### src/rtl/crc32_check_if.sv
// Checker request/result bundle: word + received CRC in, busy/valid/ok (+syndrome) out.
// No latency of its own; pure wiring between requester and checker.
// Requester must hold off ld while busy=1; the checker drops such loads.
// Optional syndrome signal exists only when CRC32_CHECK_SYNDROME_EN is defined.
interface crc32_check_if;
    logic [31:0] data;
    logic [31:0] crc_in;
    logic        ld;
    logic        busy;
    logic        valid;
    logic        ok;
`ifdef CRC32_CHECK_SYNDROME_EN
    logic [31:0] syndrome;
`endif

    // Requester side: presents the word, watches the result.
    modport master (
        output data, crc_in, ld,
        input  busy, valid, ok
`ifdef CRC32_CHECK_SYNDROME_EN
        , syndrome
`endif
    );

    // Checker side.
    modport slave (
        input  data, crc_in, ld,
        output busy, valid, ok
`ifdef CRC32_CHECK_SYNDROME_EN
        , syndrome
`endif
    );
endinterface

### src/rtl/crc32_check.sv
// Bit-serial CRC-32 checker: divides {data, crc_in} by 0x1_04C11DB7, reports zero remainder.
// Latency: load at edge E, valid/ok after edge E+64; one word per 65 cycles back-to-back.
// Backpressure: ld is ignored while busy=1 (no queueing); accepted in IDLE and in the valid cycle.
// Optional feature macro: CRC32_CHECK_SYNDROME_EN exposes the final remainder as syndrome.
module crc32_check (
    input  logic         clk,
    input  logic         rst,
    crc32_check_if.slave bus
);
    localparam logic [31:0] POLY  = 32'h04C11DB7;
    localparam logic [1:0]  IDLE  = 2'd0;
    localparam logic [1:0]  SHIFT = 2'd1;
    localparam logic [1:0]  DONE  = 2'd2;

    logic [1:0]  state_q, state_d;
    logic [63:0] msg_q, msg_d;
    logic [31:0] rem_q, rem_d;
    logic [5:0]  cnt_q, cnt_d;
    logic        ok_q, ok_d;
    logic [31:0] rem_next;
`ifdef CRC32_CHECK_SYNDROME_EN
    logic [31:0] syndrome_q, syndrome_d;
`endif

    // One division step: shift in the next codeword bit, subtract the polynomial on carry-out.
    always_comb begin
        rem_next = {rem_q[30:0], msg_q[63]} ^ (rem_q[31] ? POLY : 32'd0);
    end

    // Next-state logic: load in IDLE/DONE, shift in SHIFT, finish after the 64th bit.
    always_comb begin
        state_d = state_q;
        msg_d   = msg_q;
        rem_d   = rem_q;
        cnt_d   = cnt_q;
        ok_d    = ok_q;
`ifdef CRC32_CHECK_SYNDROME_EN
        syndrome_d = syndrome_q;
`endif
        case (state_q)
            SHIFT: begin
                rem_d = rem_next;
                msg_d = msg_q << 1;
                cnt_d = cnt_q + 6'd1;
                if (cnt_q == 6'd63) begin
                    state_d = DONE;
                    ok_d    = (rem_next == 32'd0);
`ifdef CRC32_CHECK_SYNDROME_EN
                    syndrome_d = rem_next;
`endif
                end
            end
            default: begin
                // IDLE and DONE both accept a load; DONE otherwise falls back to IDLE.
                if (bus.ld) begin
                    state_d = SHIFT;
                    msg_d   = {bus.data, bus.crc_in};
                    rem_d   = 32'd0;
                    cnt_d   = 6'd0;
                    ok_d    = 1'b0;   // no stale pass while the new word is in flight
                end else begin
                    state_d = IDLE;
                end
            end
        endcase
    end

    // State registers; reset wins over loads and aborts an in-flight division.
    always_ff @(posedge clk) begin
        if (rst) begin
            state_q <= IDLE;
            msg_q   <= 64'd0;
            rem_q   <= 32'd0;
            cnt_q   <= 6'd0;
            ok_q    <= 1'b0;
`ifdef CRC32_CHECK_SYNDROME_EN
            syndrome_q <= 32'd0;
`endif
        end else begin
            state_q <= state_d;
            msg_q   <= msg_d;
            rem_q   <= rem_d;
            cnt_q   <= cnt_d;
            ok_q    <= ok_d;
`ifdef CRC32_CHECK_SYNDROME_EN
            syndrome_q <= syndrome_d;
`endif
        end
    end

    // DONE lasts exactly one cycle, so it doubles as the valid pulse.
    always_comb begin
        bus.busy  = (state_q == SHIFT);
        bus.valid = (state_q == DONE);
        bus.ok    = ok_q;
`ifdef CRC32_CHECK_SYNDROME_EN
        bus.syndrome = syndrome_q;
`endif
    end
endmodule

### src/flat_wrapper.sv
// flat-port wrapper written by rule: the top's interface ports become plain ports
module crc32_check_flat 
  (clk, rst, bus_data, bus_crc_in, bus_ld, bus_busy, bus_valid, bus_ok);
  crc32_check_if bus_i ();
  input  logic clk;
  input  logic rst;
  input wire logic [$bits(bus_i.data)-1:0] bus_data;
  input wire logic [$bits(bus_i.crc_in)-1:0] bus_crc_in;
  input wire logic [$bits(bus_i.ld)-1:0] bus_ld;
  output wire logic [$bits(bus_i.busy)-1:0] bus_busy;
  output wire logic [$bits(bus_i.valid)-1:0] bus_valid;
  output wire logic [$bits(bus_i.ok)-1:0] bus_ok;
  assign bus_i.data = bus_data;
  assign bus_i.crc_in = bus_crc_in;
  assign bus_i.ld = bus_ld;
  assign bus_busy = bus_i.busy;
  assign bus_valid = bus_i.valid;
  assign bus_ok = bus_i.ok;
  crc32_check u_core (.clk(clk), .rst(rst), .bus(bus_i));
endmodule
### config.mk
export PLATFORM = ihp-sg13g2
export DESIGN_NAME = crc32_check_flat
export DESIGN_NICKNAME = d
export VERILOG_FILES = /design/src/rtl/crc32_check_if.sv /design/src/rtl/crc32_check.sv /design/src/flat_wrapper.sv
export SDC_FILE = /design/constraint.sdc
export NUM_CORES = 1
export LEC_CHECK = 0
export ABC_CLOCK_PERIOD_IN_PS = 1300
export BUFFER_PORTS_ARGS = -buffer_cell sg13g2_buf_4
export CAP_MARGIN = 40
export CORE_MARGIN = 20
export CORE_UTILIZATION = 58
export CTS_BUF_LIST = sg13g2_buf_16
export CTS_CLUSTER_DIAMETER = 100
export DETAILED_ROUTE_END_ITERATION = 10
export HOLD_SLACK_MARGIN = 0.05
export PLACE_DENSITY = 0.83
export SLEW_MARGIN = 20
export SYNTH_ARGS = -nofsm -noshare
export SYNTH_HDL_FRONTEND = slang
export SYNTH_SLANG_ARGS = --single-unit
### constraint.sdc
create_clock -name clk -period 1.3 [get_ports clk]
set_input_delay 0.26 -clock clk [delete_from_list [all_inputs] [get_ports clk]]
set_output_delay 0.26 -clock clk [all_outputs]
set_load 0.01 [all_outputs]
==> results of run 1 <==
## metrics by stage
stage	util, %	hold slack, ns	std cells	total power [mW]
after detailed placement	72.33	0.3040	755	5.291
after floorplan	-	0.2815	656	5.063
after CTS	77.48	0.2050	781	8.129
after global routing	77.49	0.2150	781	8.313
final	77.49	0.2182	781	8.096
after global placement	72.29	0.2954	754	5.264
## per-layer routing
layer | share of wire [%] | global-route usage, % | vias to the layer above
Metal4 | 5.2 | 0.6403 | 4
Metal1 | - | - | 2298
Metal2 | 55 | 24.78 | 1991
Metal3 | 40 | 12.38 | 144
Metal5 | 0.076 | 0 | -
## sequential cells by signal, summed over array words and instances, names as in the netlist
register        cells
u_core.cnt_q        6
u_core.msg_q       64
u_core.state_q      2
u_core.rem_q       32
u_core.bus.ok       1
## worst max-delay path: stages (launching register included)
cell and delay, ns:
dfrbpq_1 0.17, nand2b_2 0.11, inv_2 0.06, buf_2 0.13
buf_2 0.13, buf_4 0.11
## final timing paths
| kind | endpoint | startpoint | slack (ns) | cells after the start |
|---|---|---|---|---|
| hold / removal | u_core.rem_q[11]$_SDFFE_PP0P_ | rst | 0.22 | 2 |
| setup / recovery | bus_busy | u_core.state_q[1]$_SDFFE_PP0P_ | 0.12 | 5 |
| setup reg to reg | u_core.rem_q[26]$_SDFFE_PP0P_ | u_core.state_q[1]$_SDFFE_PP0P_ | 0.12 | 7 |
| hold reg to reg | u_core.msg_q[13]$_SDFFE_PP0P_ | u_core.msg_q[12]$_SDFFE_PP0P_ | 0.31 | 2 |
## final cells by class
| type | instances | area, um^2 | share of cell area [%] |
|---|---|---|---|
| Tie cell | 105 | 762.0 | 6.129 |
| Timing Repair Buffer | 144 | 1593 | 12.81 |
| Clock inverter | 7 | 38.10 | 0.3064 |
| Inverter | 19 | 105.2 | 0.8463 |
| Multi-Input combinational cell | 384 | 4021 | 32.34 |
| Clock buffer | 17 | 771.1 | 6.202 |
| Sequential cell | 105 | 5144 | 41.37 |
## repair_timing
item | 4_1_cts | 5_1_grt
gates resized for setup | 1 | 1
setup buffers | 2 | 0
setup endpoints to repair | 1 | 1
## kinds of logic after synthesis
family	share of synthesized area, %
buf+inv	5.267
xor+xnor	2.699
other cells	0.07497
flops	53.13
simple gates	22.70
mux	11.81
compound gates	4.321
## power groups by stage
stage               logic [mW]  clock network (mW)  registers [mW]
floorplan                0.416                   0            4.65
global placement         0.600                   0            4.66
detailed placement       0.622                   0            4.67
CTS                      0.632                2.86            4.64
global route             0.710                2.95            4.65
finish                   0.641                2.82            4.64
## placed cells by master, fill, tap and decap left out
cell type and count:
nand2b_2 1, a22oi_1 21, nand4_1 2, inv_2 1, xor2_1 15, nor4_1 5
o21ai_1 2, buf_2 13, buf_16 17, buf_8 1, nand3_1 3, inv_1 25
mux2_1 63, or4_1 1, nor2_1 134, and2_1 4, buf_1 60, nor2b_1 3
nand3b_1 15, xnor2_1 3, dfrbpq_1 105, tiehi 105, and4_1 4, nor3_1 72
a21oi_1 19, buf_4 70, nor2_2 1, nand2_1 16
==> key figures, run 1 <==
Drt
  – Remaining routing DRC violations: 0
  – DR WL Metal4: 952 um
  – Routed length per instance: 23.49 um
  – DRT Pass-1 Iters: 5
  – ANT nets after route: 0
  – Final WL: 18340 um
  – Vias/cell: 5.681
  – DR WL Metal3: 7364 um
  – Metal2 WL: 10010 um
  – First DRT Iteration DRCs: 246
  – Vias: 4437

Power
  – Int Pwr: 6.809 mW
  – Clock share of power: 34.8%
  – Flop pwr share: 57.3%
  – Net Sw Frac: 15.89%
  – Peak supply drop: 0.02109 V
  – Power Density: 651.1 nW/um^2
  – Comb pwr share: 7.9%
  – Switching power: 1.287 mW
  – Leakage: 320.4 nW

Placed design
  – RePlAce Congestion: 0.5232
  – DP Area: 11610 um^2
  – Setup WS pre-CTS: 0.01911 ns
  – Detail Placement HPWL: 13830 um
  – I/O Buffers: 69

Logic synthesis
  – Synth area leader: dfrbpq_1
  – Fraction of the yosys area taken by sequential cells: 53.13%
  – YS warnings: 1
  – Mapped Cells: 552
  – Largest cells by area after synthesis: dfrbpq_1, mux2_1, nor2_1
  – Syn Std Cell Area: 9682 um^2
  – Ys flop type: dfrbpq_1
  – Count leader, synth: nor2_1
  – Post-synth top area share: 53.13%
  – Cell variety after synth: 27
  – Synthesis-stage register bit count: 105
  – Most frequent cells after synthesis: nor2_1, dfrbpq_1, nor3_1
  – Synth Area per Inst: 17.54 um^2

STA
  – Max-fanout violation count: 1
  – Fmax: 845.2 MHz
  – RSZ-0062 raised after global routing: false
  – Final setup fails: 0
  – Post-layout worst setup margin: 0.1169 ns
  – Clk_skew: 0.003261 ns
  – Max-slew violation count: 0
  – Minimum clock period: 1.183 ns
  – Max transition margin: 89.53%
  – Final period util: 91.01%
  – Setup TNS: 0 ns
  – Hold violation count in the final report: 0
  – Worst-margin pin slew: 0.2626 ns

Clocking
  – Clock tree buffer depth: 2
  – Cts bufs inserted: 17
  – Worst skew pair latency: 0.21 ns
  – CTS Hold Bufs: 0
  – Clk slew on worst S/H paths: 0.03 ns
  – CTS tree: built
  – CTS root buffer: buf_16
  – H-tree depth: 4
  – Clk sinks: 105

Critical path
  – Crit path DAT: 0.92 ns
  – WS Path Type: reg2out
  – CP Capture Type: primary output
  – Worst Path Required: 1.04 ns
  – Worst Setup Start Kind: register
  – CP Max Fanout: 8

Outcome
  – Status: finished, violations left
  – Failing checks: fanout limit

Floorplanning
  – Core Region: 16050 um^2
  – Die height: 169.2 um
  – Well tap count: 0
  – Die area: 28630 um^2
  – Initial Utilization: 60.33%
  – Row cnt: 33
  – Die width: 169.2 um
  – I/O pins: 70

Global route
  – Pin count of the biggest net entering global routing: 17
  – Total Routing Usage GR: 9.049%
  – GRT Residual Overflow: 0
  – Vias in the first global route: 4595
  – First-pass GRT wire length: 29660 um
  – Initial antenna violation count: 0

Cells and area
  – Fill count: 641
  – Layout area overhead: 28.43%
  – Post-route cell area: 12430 um^2
  – Nets: 843
  – Ant diodes: 0
  – Share of cells above drive strength 1: 13.32%

Run
  – Maxcap violations: 0

Hold path
  – Hold Path Class: in2reg
Power figures use the tool's default switching activity.
==> run 2, diff against run 1 <==
- ABC_AREA: default -> 1
- ABC_CLOCK_PERIOD_IN_PS: 1300 -> 1350
- CORE_UTILIZATION: 58 -> 57
- PLACE_DENSITY: 0.83 -> 0.82
- clock period: 1.3 -> 1.35 ns (I/O delays scaled with it)
==> key figures, run 2 <==
Outcome
  – Status: finished, violations left (unchanged)
  – Failing checks: fanout limit (unchanged)

Global route
  – Vias in the first global route: 4205 (was 4595)
  – GRT Residual Overflow: 0 (unchanged)
  – First-pass GRT wire length: 26270 um (was 29660 um)
  – Initial antenna violation count: 0 (unchanged)
  – Total Routing Usage GR: 8.042% (was 9.049%)
  – Pin count of the biggest net entering global routing: 17 (unchanged)

STA
  – Clk_skew: 0.005793 ns (was 0.003261 ns)
  – Max-fanout violation count: 1 (unchanged)
  – RSZ-0062 raised after global routing: false (unchanged)
  – Max transition margin: 91.26% (was 89.53%)
  – Final period util: 94.67%
  – Minimum clock period: 1.278 ns
  – Final setup fails: 0 (unchanged)
  – Fmax: 782.4 MHz
  – Hold violation count in the final report: 0 (unchanged)
  – Max-slew violation count: 0 (unchanged)
  – Worst-margin pin slew: 0.2192 ns (was 0.2626 ns)
  – Setup TNS: 0 ns (unchanged)

Drt
  – Vias/cell: 5.647 (was 5.681)
  – First DRT Iteration DRCs: 206 (was 246)
  – Routed length per instance: 22.05 um (was 23.49 um)
  – Final WL: 16070 um (was 18340 um)
  – DRT Pass-1 Iters: 4 (was 5)
  – ANT nets after route: 0 (unchanged)
  – Vias: 4117 (was 4437)
  – Remaining routing DRC violations: 0 (unchanged)

Cells and area
  – Ant diodes: 0 (unchanged)
  – Most frequent cells in the layout: dfrbpq_1, tiehi, nand2_1 (was nor2_1, dfrbpq_1, tiehi)
  – Nets: 791 (was 843)
  – Fill count: 621 (was 641)
  – Max FFs per register: 64 (unchanged)
  – Largest Register: u_core.msg_q (unchanged)
  – Share of cells above drive strength 1: 15.50% (was 13.32%)
  – Top Registers: u_core.msg_q x64, u_core.rem_q x32, u_core.cnt_q x6 (unchanged)
  – Layout area overhead: 27.08% (was 28.43%)

Logic synthesis
  – Cell variety after synth: 28 (was 27)
  – Mapped Cells: 510 (was 552)
  – Ys flop type: dfrbpq_1 (unchanged)
  – Fraction of the yosys area taken by sequential cells: 56.69% (was 53.13%)
  – Post-synth top area share: 56.69% (was 53.13%)
  – Compound-Gate Fraction of Synth Area: 18.50% (was 4.321%)
  – Synth Area per Inst: 17.80 um^2 (was 17.54 um^2)
  – Largest family of logic cells by synthesized area: compound AO/OA/AOI/OAI gates (was simple AND/OR/NAND/NOR gates)
  – Synth area leader: dfrbpq_1 (unchanged)
  – Mux cell area share after synthesis: 0% (was 11.81%)
  – Simple-Gate Fraction of Synth Area: 14.22% (was 22.70%)
  – Count leader, synth: dfrbpq_1 (was nor2_1)
  – Largest cells by area after synthesis: dfrbpq_1, a22oi_1, a21oi_1 (was dfrbpq_1, mux2_1, nor2_1)
  – Synthesis-stage register bit count: 105 (unchanged)
  – Post-synthesis xor/xnor area fraction: 2.079% (was 2.699%)
  – Most frequent cells after synthesis: dfrbpq_1, nand2_1, a21oi_1 (was nor2_1, dfrbpq_1, nor3_1)
  – YS warnings: 1 (unchanged)
  – Syn Std Cell Area: 9077 um^2 (was 9682 um^2)

Clocking
  – Clk sinks: 105 (unchanged)
  – Worst skew pair latency: 0.22 ns (was 0.21 ns)
  – Clk slew on worst S/H paths: 0.02 ns (was 0.03 ns)
  – CTS tree: built (unchanged)
  – Cts bufs inserted: 17 (unchanged)
  – H-tree depth: 4 (unchanged)
  – Clock tree buffer depth: 2 (unchanged)
  – CTS root buffer: buf_16 (unchanged)
  – CTS Hold Bufs: 0 (unchanged)

Power
  – Leakage: 315.4 nW (was 320.4 nW)
  – Power Density: 661.4 nW/um^2 (was 651.1 nW/um^2)
  – Pwr Total: 7.630 mW (was 8.096 mW)
  – Peak supply drop: 0.01158 V (was 0.02109 V)

Run
  – Maxcap violations: 0 (unchanged)

Floorplanning
  – I/O pins: 70 (unchanged)
  – Die height: 166.2 um (was 169.2 um)
  – Die width: 166.2 um (was 169.2 um)
  – Row cnt: 32 (was 33)
  – Core Region: 15210 um^2 (was 16050 um^2)
  – Well tap count: 0 (unchanged)
  – Initial Utilization: 59.67% (was 60.33%)
  – Die area: 27620 um^2 (was 28630 um^2)

Critical path
  – Family with the most delay on the worst path: buffers and inverters (unchanged)
  – RR Endpoint: u_core.rem_q[22]$_SDFFE_PP0P_ (was u_core.rem_q[26]$_SDFFE_PP0P_)
  – CP most frequent cell: buf_4 (was buf_2)
  – Worst path bufs/invs: 4 (unchanged)
  – Critical-path cell list: inv_4 > nor2_2 > buf_4 > buf_2 > buf_4 (was nand2b_2 > inv_2 > buf_2 > buf_2 > buf_4)
  – R2r setup slk: 0.13 ns (was 0.12 ns)
  – Worst Path Required: 1.08 ns (was 1.04 ns)
  – Worst Setup Start Kind: register (unchanged)
  – Crit-path max cell delay: 0.21 ns (was 0.17 ns)
  – Worst path slowest cell: dfrbpq_1 (unchanged)
  – WS Path Type: reg2out (unchanged)
  – CP Capture Type: primary output (unchanged)
  – Crit path DAT: 1.01 ns (was 0.92 ns)
  – Worst reg2reg path startpoint: u_core.state_q[0]$_SDFFE_PP0P_ (was u_core.state_q[1]$_SDFFE_PP0P_)
  – R2r worst-path depth: 7 (unchanged)
  – CP Max Fanout: 8 (unchanged)

Placed design
  – Detail Placement HPWL: 12330 um (was 13830 um)
  – I/O Buffers: 69 (unchanged)
  – RePlAce Congestion: 0.5289 (was 0.5232)

Hold path
  – HP Start: rst (unchanged)
  – Hold Path Class: in2reg (unchanged)
  – Hold depth: 2 (unchanged)
  – Hold endpoint: u_core.state_q[0]$_SDFFE_PP0P_ (was u_core.rem_q[11]$_SDFFE_PP0P_)
[run 2: cells by family after synthesis]
logic type | after synthesis
DFF | 105
xor gates and xnor gates | 13
and+or+nand+nor | 166
other | 1
AOI/OAI and AO/OA | 168
buffers and inverters | 57
[run 2: how the worst max path moves through the flow]
stage,to,slack (ns),from,depth (start not counted)
floorplan,u_core.bus.ok$_SDFFE_PP0P_,0.45,u_core.rem_q[31]$_SDFFE_PP0P_,8
global placement,u_core.msg_q[45]$_SDFFE_PP0P_,0.20,bus_ld,6
detailed placement,u_core.rem_q[22]$_SDFFE_PP0P_,0.16,u_core.state_q[0]$_SDFFE_PP0P_,7
CTS,bus_busy,0.05,u_core.state_q[0]$_SDFFE_PP0P_,5
global route,bus_busy,0.006,u_core.state_q[0]$_SDFFE_PP0P_,5
finish,bus_busy,0.07,u_core.state_q[0]$_SDFFE_PP0P_,5
[run 2: stage by stage]
stage | instances | hold slack (ns) | instance area [um^2] | utilization [%] | worst slack (ns)
floorplan | 614 | 0.2757 | 9832 | - | 0.4541
global placement | 705 | 0.2868 | 10720 | 70.48 | 0.2012
detailed placement | 705 | 0.2996 | 10720 | 70.48 | 0.1565
CTS | 729 | 0.2089 | 11530 | 75.80 | 0.04917
global route | 729 | 0.2129 | 11540 | 75.83 | 0.005740
finish | 729 | 0.2203 | 11540 | 75.83 | 0.07196
[run 2: worst register-to-register path, stage delays in order (launching register included)]
cell and delay (ns):
dfrbpq_1 0.21, inv_4 0.04, nor2_2 0.13, buf_4 0.16, buf_1 0.15, buf_1 0.20
nand2_1 0.09, a21oi_1 0.09
[run 2: timing repair]
action                                  CTS  global route
gates resized for setup                   0             1
endpoints found under the setup margin    0             1
setup buffers                             0             0
[run 2: where the power goes]
group	internal (mW)	total [mW]	switching, mW
combinational	0.218	0.493	0.275
clock	1.83	2.72	0.883
sequential	4.37	4.42	0.0479
total	6.42	7.63	1.21
[run 2: area by class of cell]
class	instances	area [um^2]	area share, %
Clock buffer	17	771.1	6.684
Clock inverter	7	38.10	0.3303
Inverter	14	81.65	0.7078
Multi-Input combinational cell	347	3161	27.40
Sequential cell	105	5144	44.59
Tie cell	105	762.0	6.606
Timing Repair Buffer	134	1579	13.68
[run 2: routing by layer]
| layer | vias up | global-route usage [%] | routed length [um] |
|---|---|---|---|
| Metal4 | 0 | 0 | 355 |
| Metal2 | 1858 | 21.96 | 9338 |
| Metal1 | 2193 | - | - |
| Metal5 | - | 0 | 0 |
| Metal3 | 66 | 11.47 | 6380 |
==> run 3, diff against run 2 <==
- CORE_MARGIN: 20 -> default
- CTS_CLUSTER_DIAMETER: 100 -> default
- RECOVER_POWER: default -> 50
==> key figures, run 3 (synthesis gave the netlist of run 2 again) <==
Drt
  – ANT nets after route: 0 (unchanged)
  – DR WL Metal3: 5959 um (was 6380 um)
  – Remaining routing DRC violations: 0 (unchanged)
  – Vias: 4062 (was 4117)
  – Top Metal Used: Metal4 (unchanged)
  – Metal2 WL: 9470 um (was 9338 um)
  – DRT Pass-1 Iters: 4 (unchanged)
  – Final WL: 15790 um (was 16070 um)
  – Vias/cell: 5.489 (was 5.647)
  – First DRT Iteration DRCs: 183 (was 206)
  – DR WL Metal4: 361 um (was 355 um)
  – Routed length per instance: 21.34 um (was 22.05 um)

Clocking
  – H-tree depth: 4 (unchanged)
  – CTS root buffer: buf_16 (unchanged)
  – CTS tree: built (unchanged)
  – Worst skew pair latency: 0.21 ns (was 0.22 ns)
  – Clock tree buffer depth: 2 (unchanged)
  – Clk sinks: 105 (unchanged)
  – Cts bufs inserted: 17 (unchanged)
  – Clk slew on worst S/H paths: 0.03 ns (was 0.02 ns)

Critical path
  – Critical-path cell list: inv_4 > nor2_2 > buf_2 > buf_1 > buf_4 (was inv_4 > nor2_2 > buf_4 > buf_2 > buf_4)
  – WS Path Type: reg2out (unchanged)
  – Worst reg2reg path startpoint: u_core.state_q[0]$_SDFFE_PP0P_ (unchanged)
  – CP Capture Type: primary output (unchanged)
  – Worst Setup Start Kind: register (unchanged)
  – Crit path DAT: 0.97 ns (was 1.01 ns)
  – CP Max Fanout: 6 (was 8)
  – Worst Setup SP: u_core.state_q[0]$_SDFFE_PP0P_ (unchanged)
  – Worst Path Required: 1.08 ns (about the same)
  – Worst path slowest cell: dfrbpq_1 (unchanged)
  – Crit-path max cell delay: 0.20 ns (was 0.21 ns)

STA
  – RSZ-0062 raised after global routing: false (unchanged)
  – Post-layout worst setup margin: 0.1065 ns (was 0.07196 ns)
  – Final period util: 92.11% (was 94.67%)
  – Max-fanout violation count: 1 (unchanged)
  – Setup TNS: 0 ns (unchanged)
  – Minimum clock period: 1.243 ns (was 1.278 ns)
  – Clk_skew: 0.004800 ns (was 0.005793 ns)
  – Fmax: 804.2 MHz (was 782.4 MHz)
  – Hold violation count in the final report: 0 (unchanged)
  – Worst-margin pin slew: 0.2469 ns (was 0.2192 ns)
  – Final setup fails: 0 (unchanged)
  – Max-slew violation count: 0 (unchanged)
  – Max transition margin: 90.15% (was 91.26%)

Floorplanning
  – Initial Utilization: 57.86% (was 59.67%)
  – Die width: 161.2 um (was 166.2 um)
  – Die height: 161.2 um (was 166.2 um)
  – Die area: 25980 um^2 (was 27620 um^2)
  – I/O pins: 70 (unchanged)
  – Well tap count: 0 (unchanged)
  – Row cnt: 33 (was 32)
  – Core Region: 15690 um^2 (was 15210 um^2)

Global route
  – Initial antenna violation count: 0 (unchanged)
  – Vias in the first global route: 4280 (was 4205)
  – Pin count of the biggest net entering global routing: 17 (unchanged)
  – First-pass GRT wire length: 25750 um (was 26270 um)
  – GRT Residual Overflow: 0 (unchanged)
  – Total Routing Usage GR: 8.472% (was 8.042%)

Cells and area
  – Final Util: 73.75% (was 75.83%)
  – Most frequent cells in the layout: dfrbpq_1, tiehi, nand2_1 (unchanged)
  – Ant diodes: 0 (unchanged)
  – Largest Register: u_core.msg_q (unchanged)
  – Area of the multi-input gates: 3150 um^2 (was 3161 um^2)
  – Share of cells above drive strength 1: 14.32% (was 15.50%)
  – Max FFs per register: 64 (unchanged)
  – Fill count: 669 (was 621)
  – Nets: 802 (was 791)
  – Layout area overhead: 27.44% (was 27.08%)
  – Register Area: 5144 um^2 (unchanged)
  – Top Registers: u_core.msg_q x64, u_core.rem_q x32, u_core.cnt_q x6 (unchanged)

Placed design
  – Setup WS pre-CTS: 0.1106 ns (was 0.1565 ns)
  – RePlAce Congestion: 0.5099 (was 0.5289)
  – Detail Placement HPWL: 12110 um (was 12330 um)
  – I/O Buffers: 69 (unchanged)

Hold path
  – Hold Path Class: in2reg (unchanged)
  – HP Start: rst (unchanged)

Run
  – Maxcap violations: 0 (unchanged)

Power
  – Pwr Total: 7.627 mW (was 7.630 mW)
  – Power Density: 659.3 nW/um^2 (was 661.4 nW/um^2)
  – Peak supply drop: 0.009171 V (was 0.01158 V)
  – Leakage: 339.1 nW (was 315.4 nW)

Outcome
  – Status: finished, violations left (unchanged)
  – Failing checks: fanout limit (unchanged)
-- run 3: cell types whose count changed in the layout (fill, tap and decap cells not counted), moves of 3 or more --
cell / delta
buf_1: +14
nor2_1: +3
buf_4: -4
nor2_2: -3
-- run 3: power by group --
| part | switching, mW | total (mW) | internal, mW |
|---|---|---|---|
| Clock | 0.879 | 2.71 | 1.83 |
| Sequential | 0.0464 | 4.42 | 4.37 |
| Combinational | 0.278 | 0.496 | 0.217 |
| Total | 1.20 | 7.63 | 6.42 |
-- run 3: metrics by stage --
stage,cell area [um^2],hold WS [ns],instances
after floorplan,9832,0.2757,614
after global placement,10730,0.2885,710
after detailed placement,10750,0.3023,712
after CTS,11560,0.2081,736
after global routing,11570,0.2066,740
final,11570,0.2197,740
-- run 3: routing by layer --
metal	global-route usage, %	up-vias
Metal1	-	2202
Metal3	11.49	77
Metal5	0	-
Metal4	0.05245	0
Metal2	23.85	1783
-- run 3: timing repair --
item                                   CTS  global route
hold buffers                             0             0
setup buffers                            0             4
setup endpoints to repair                1             4
resized for setup                        1             0
endpoints found under the hold margin    0             0
pin swaps                                0             1
-- run 3: final timing paths --
check	slack, ns	cells after the start	endpoint
setup / recovery	0.11	5	bus_busy
hold / removal	0.22	2	u_core.msg_q[33]$_SDFFE_PP0P_
setup reg to reg	0.13	8	u_core.msg_q[41]$_SDFFE_PP0P_
hold reg to reg	0.31	2	u_core.cnt_q[2]$_SDFFE_PP0P_
-- run 3: critical path, delay by kind of cell, from the launching register on --
family,cells,cell delay [ns]
buffers and inverters,4,0.45
DFF,1,0.20
and+or+nand+nor,1,0.11
-- run 3: layout make-up --
class | count | share of cell area (%)
Sequential cell | 105 | 44.46
Multi-Input combinational cell | 347 | 27.23
Timing Repair Buffer | 145 | 14.02
Clock buffer | 17 | 6.666
Tie cell | 105 | 6.587
Inverter | 14 | 0.7058
Clock inverter | 7 | 0.3294
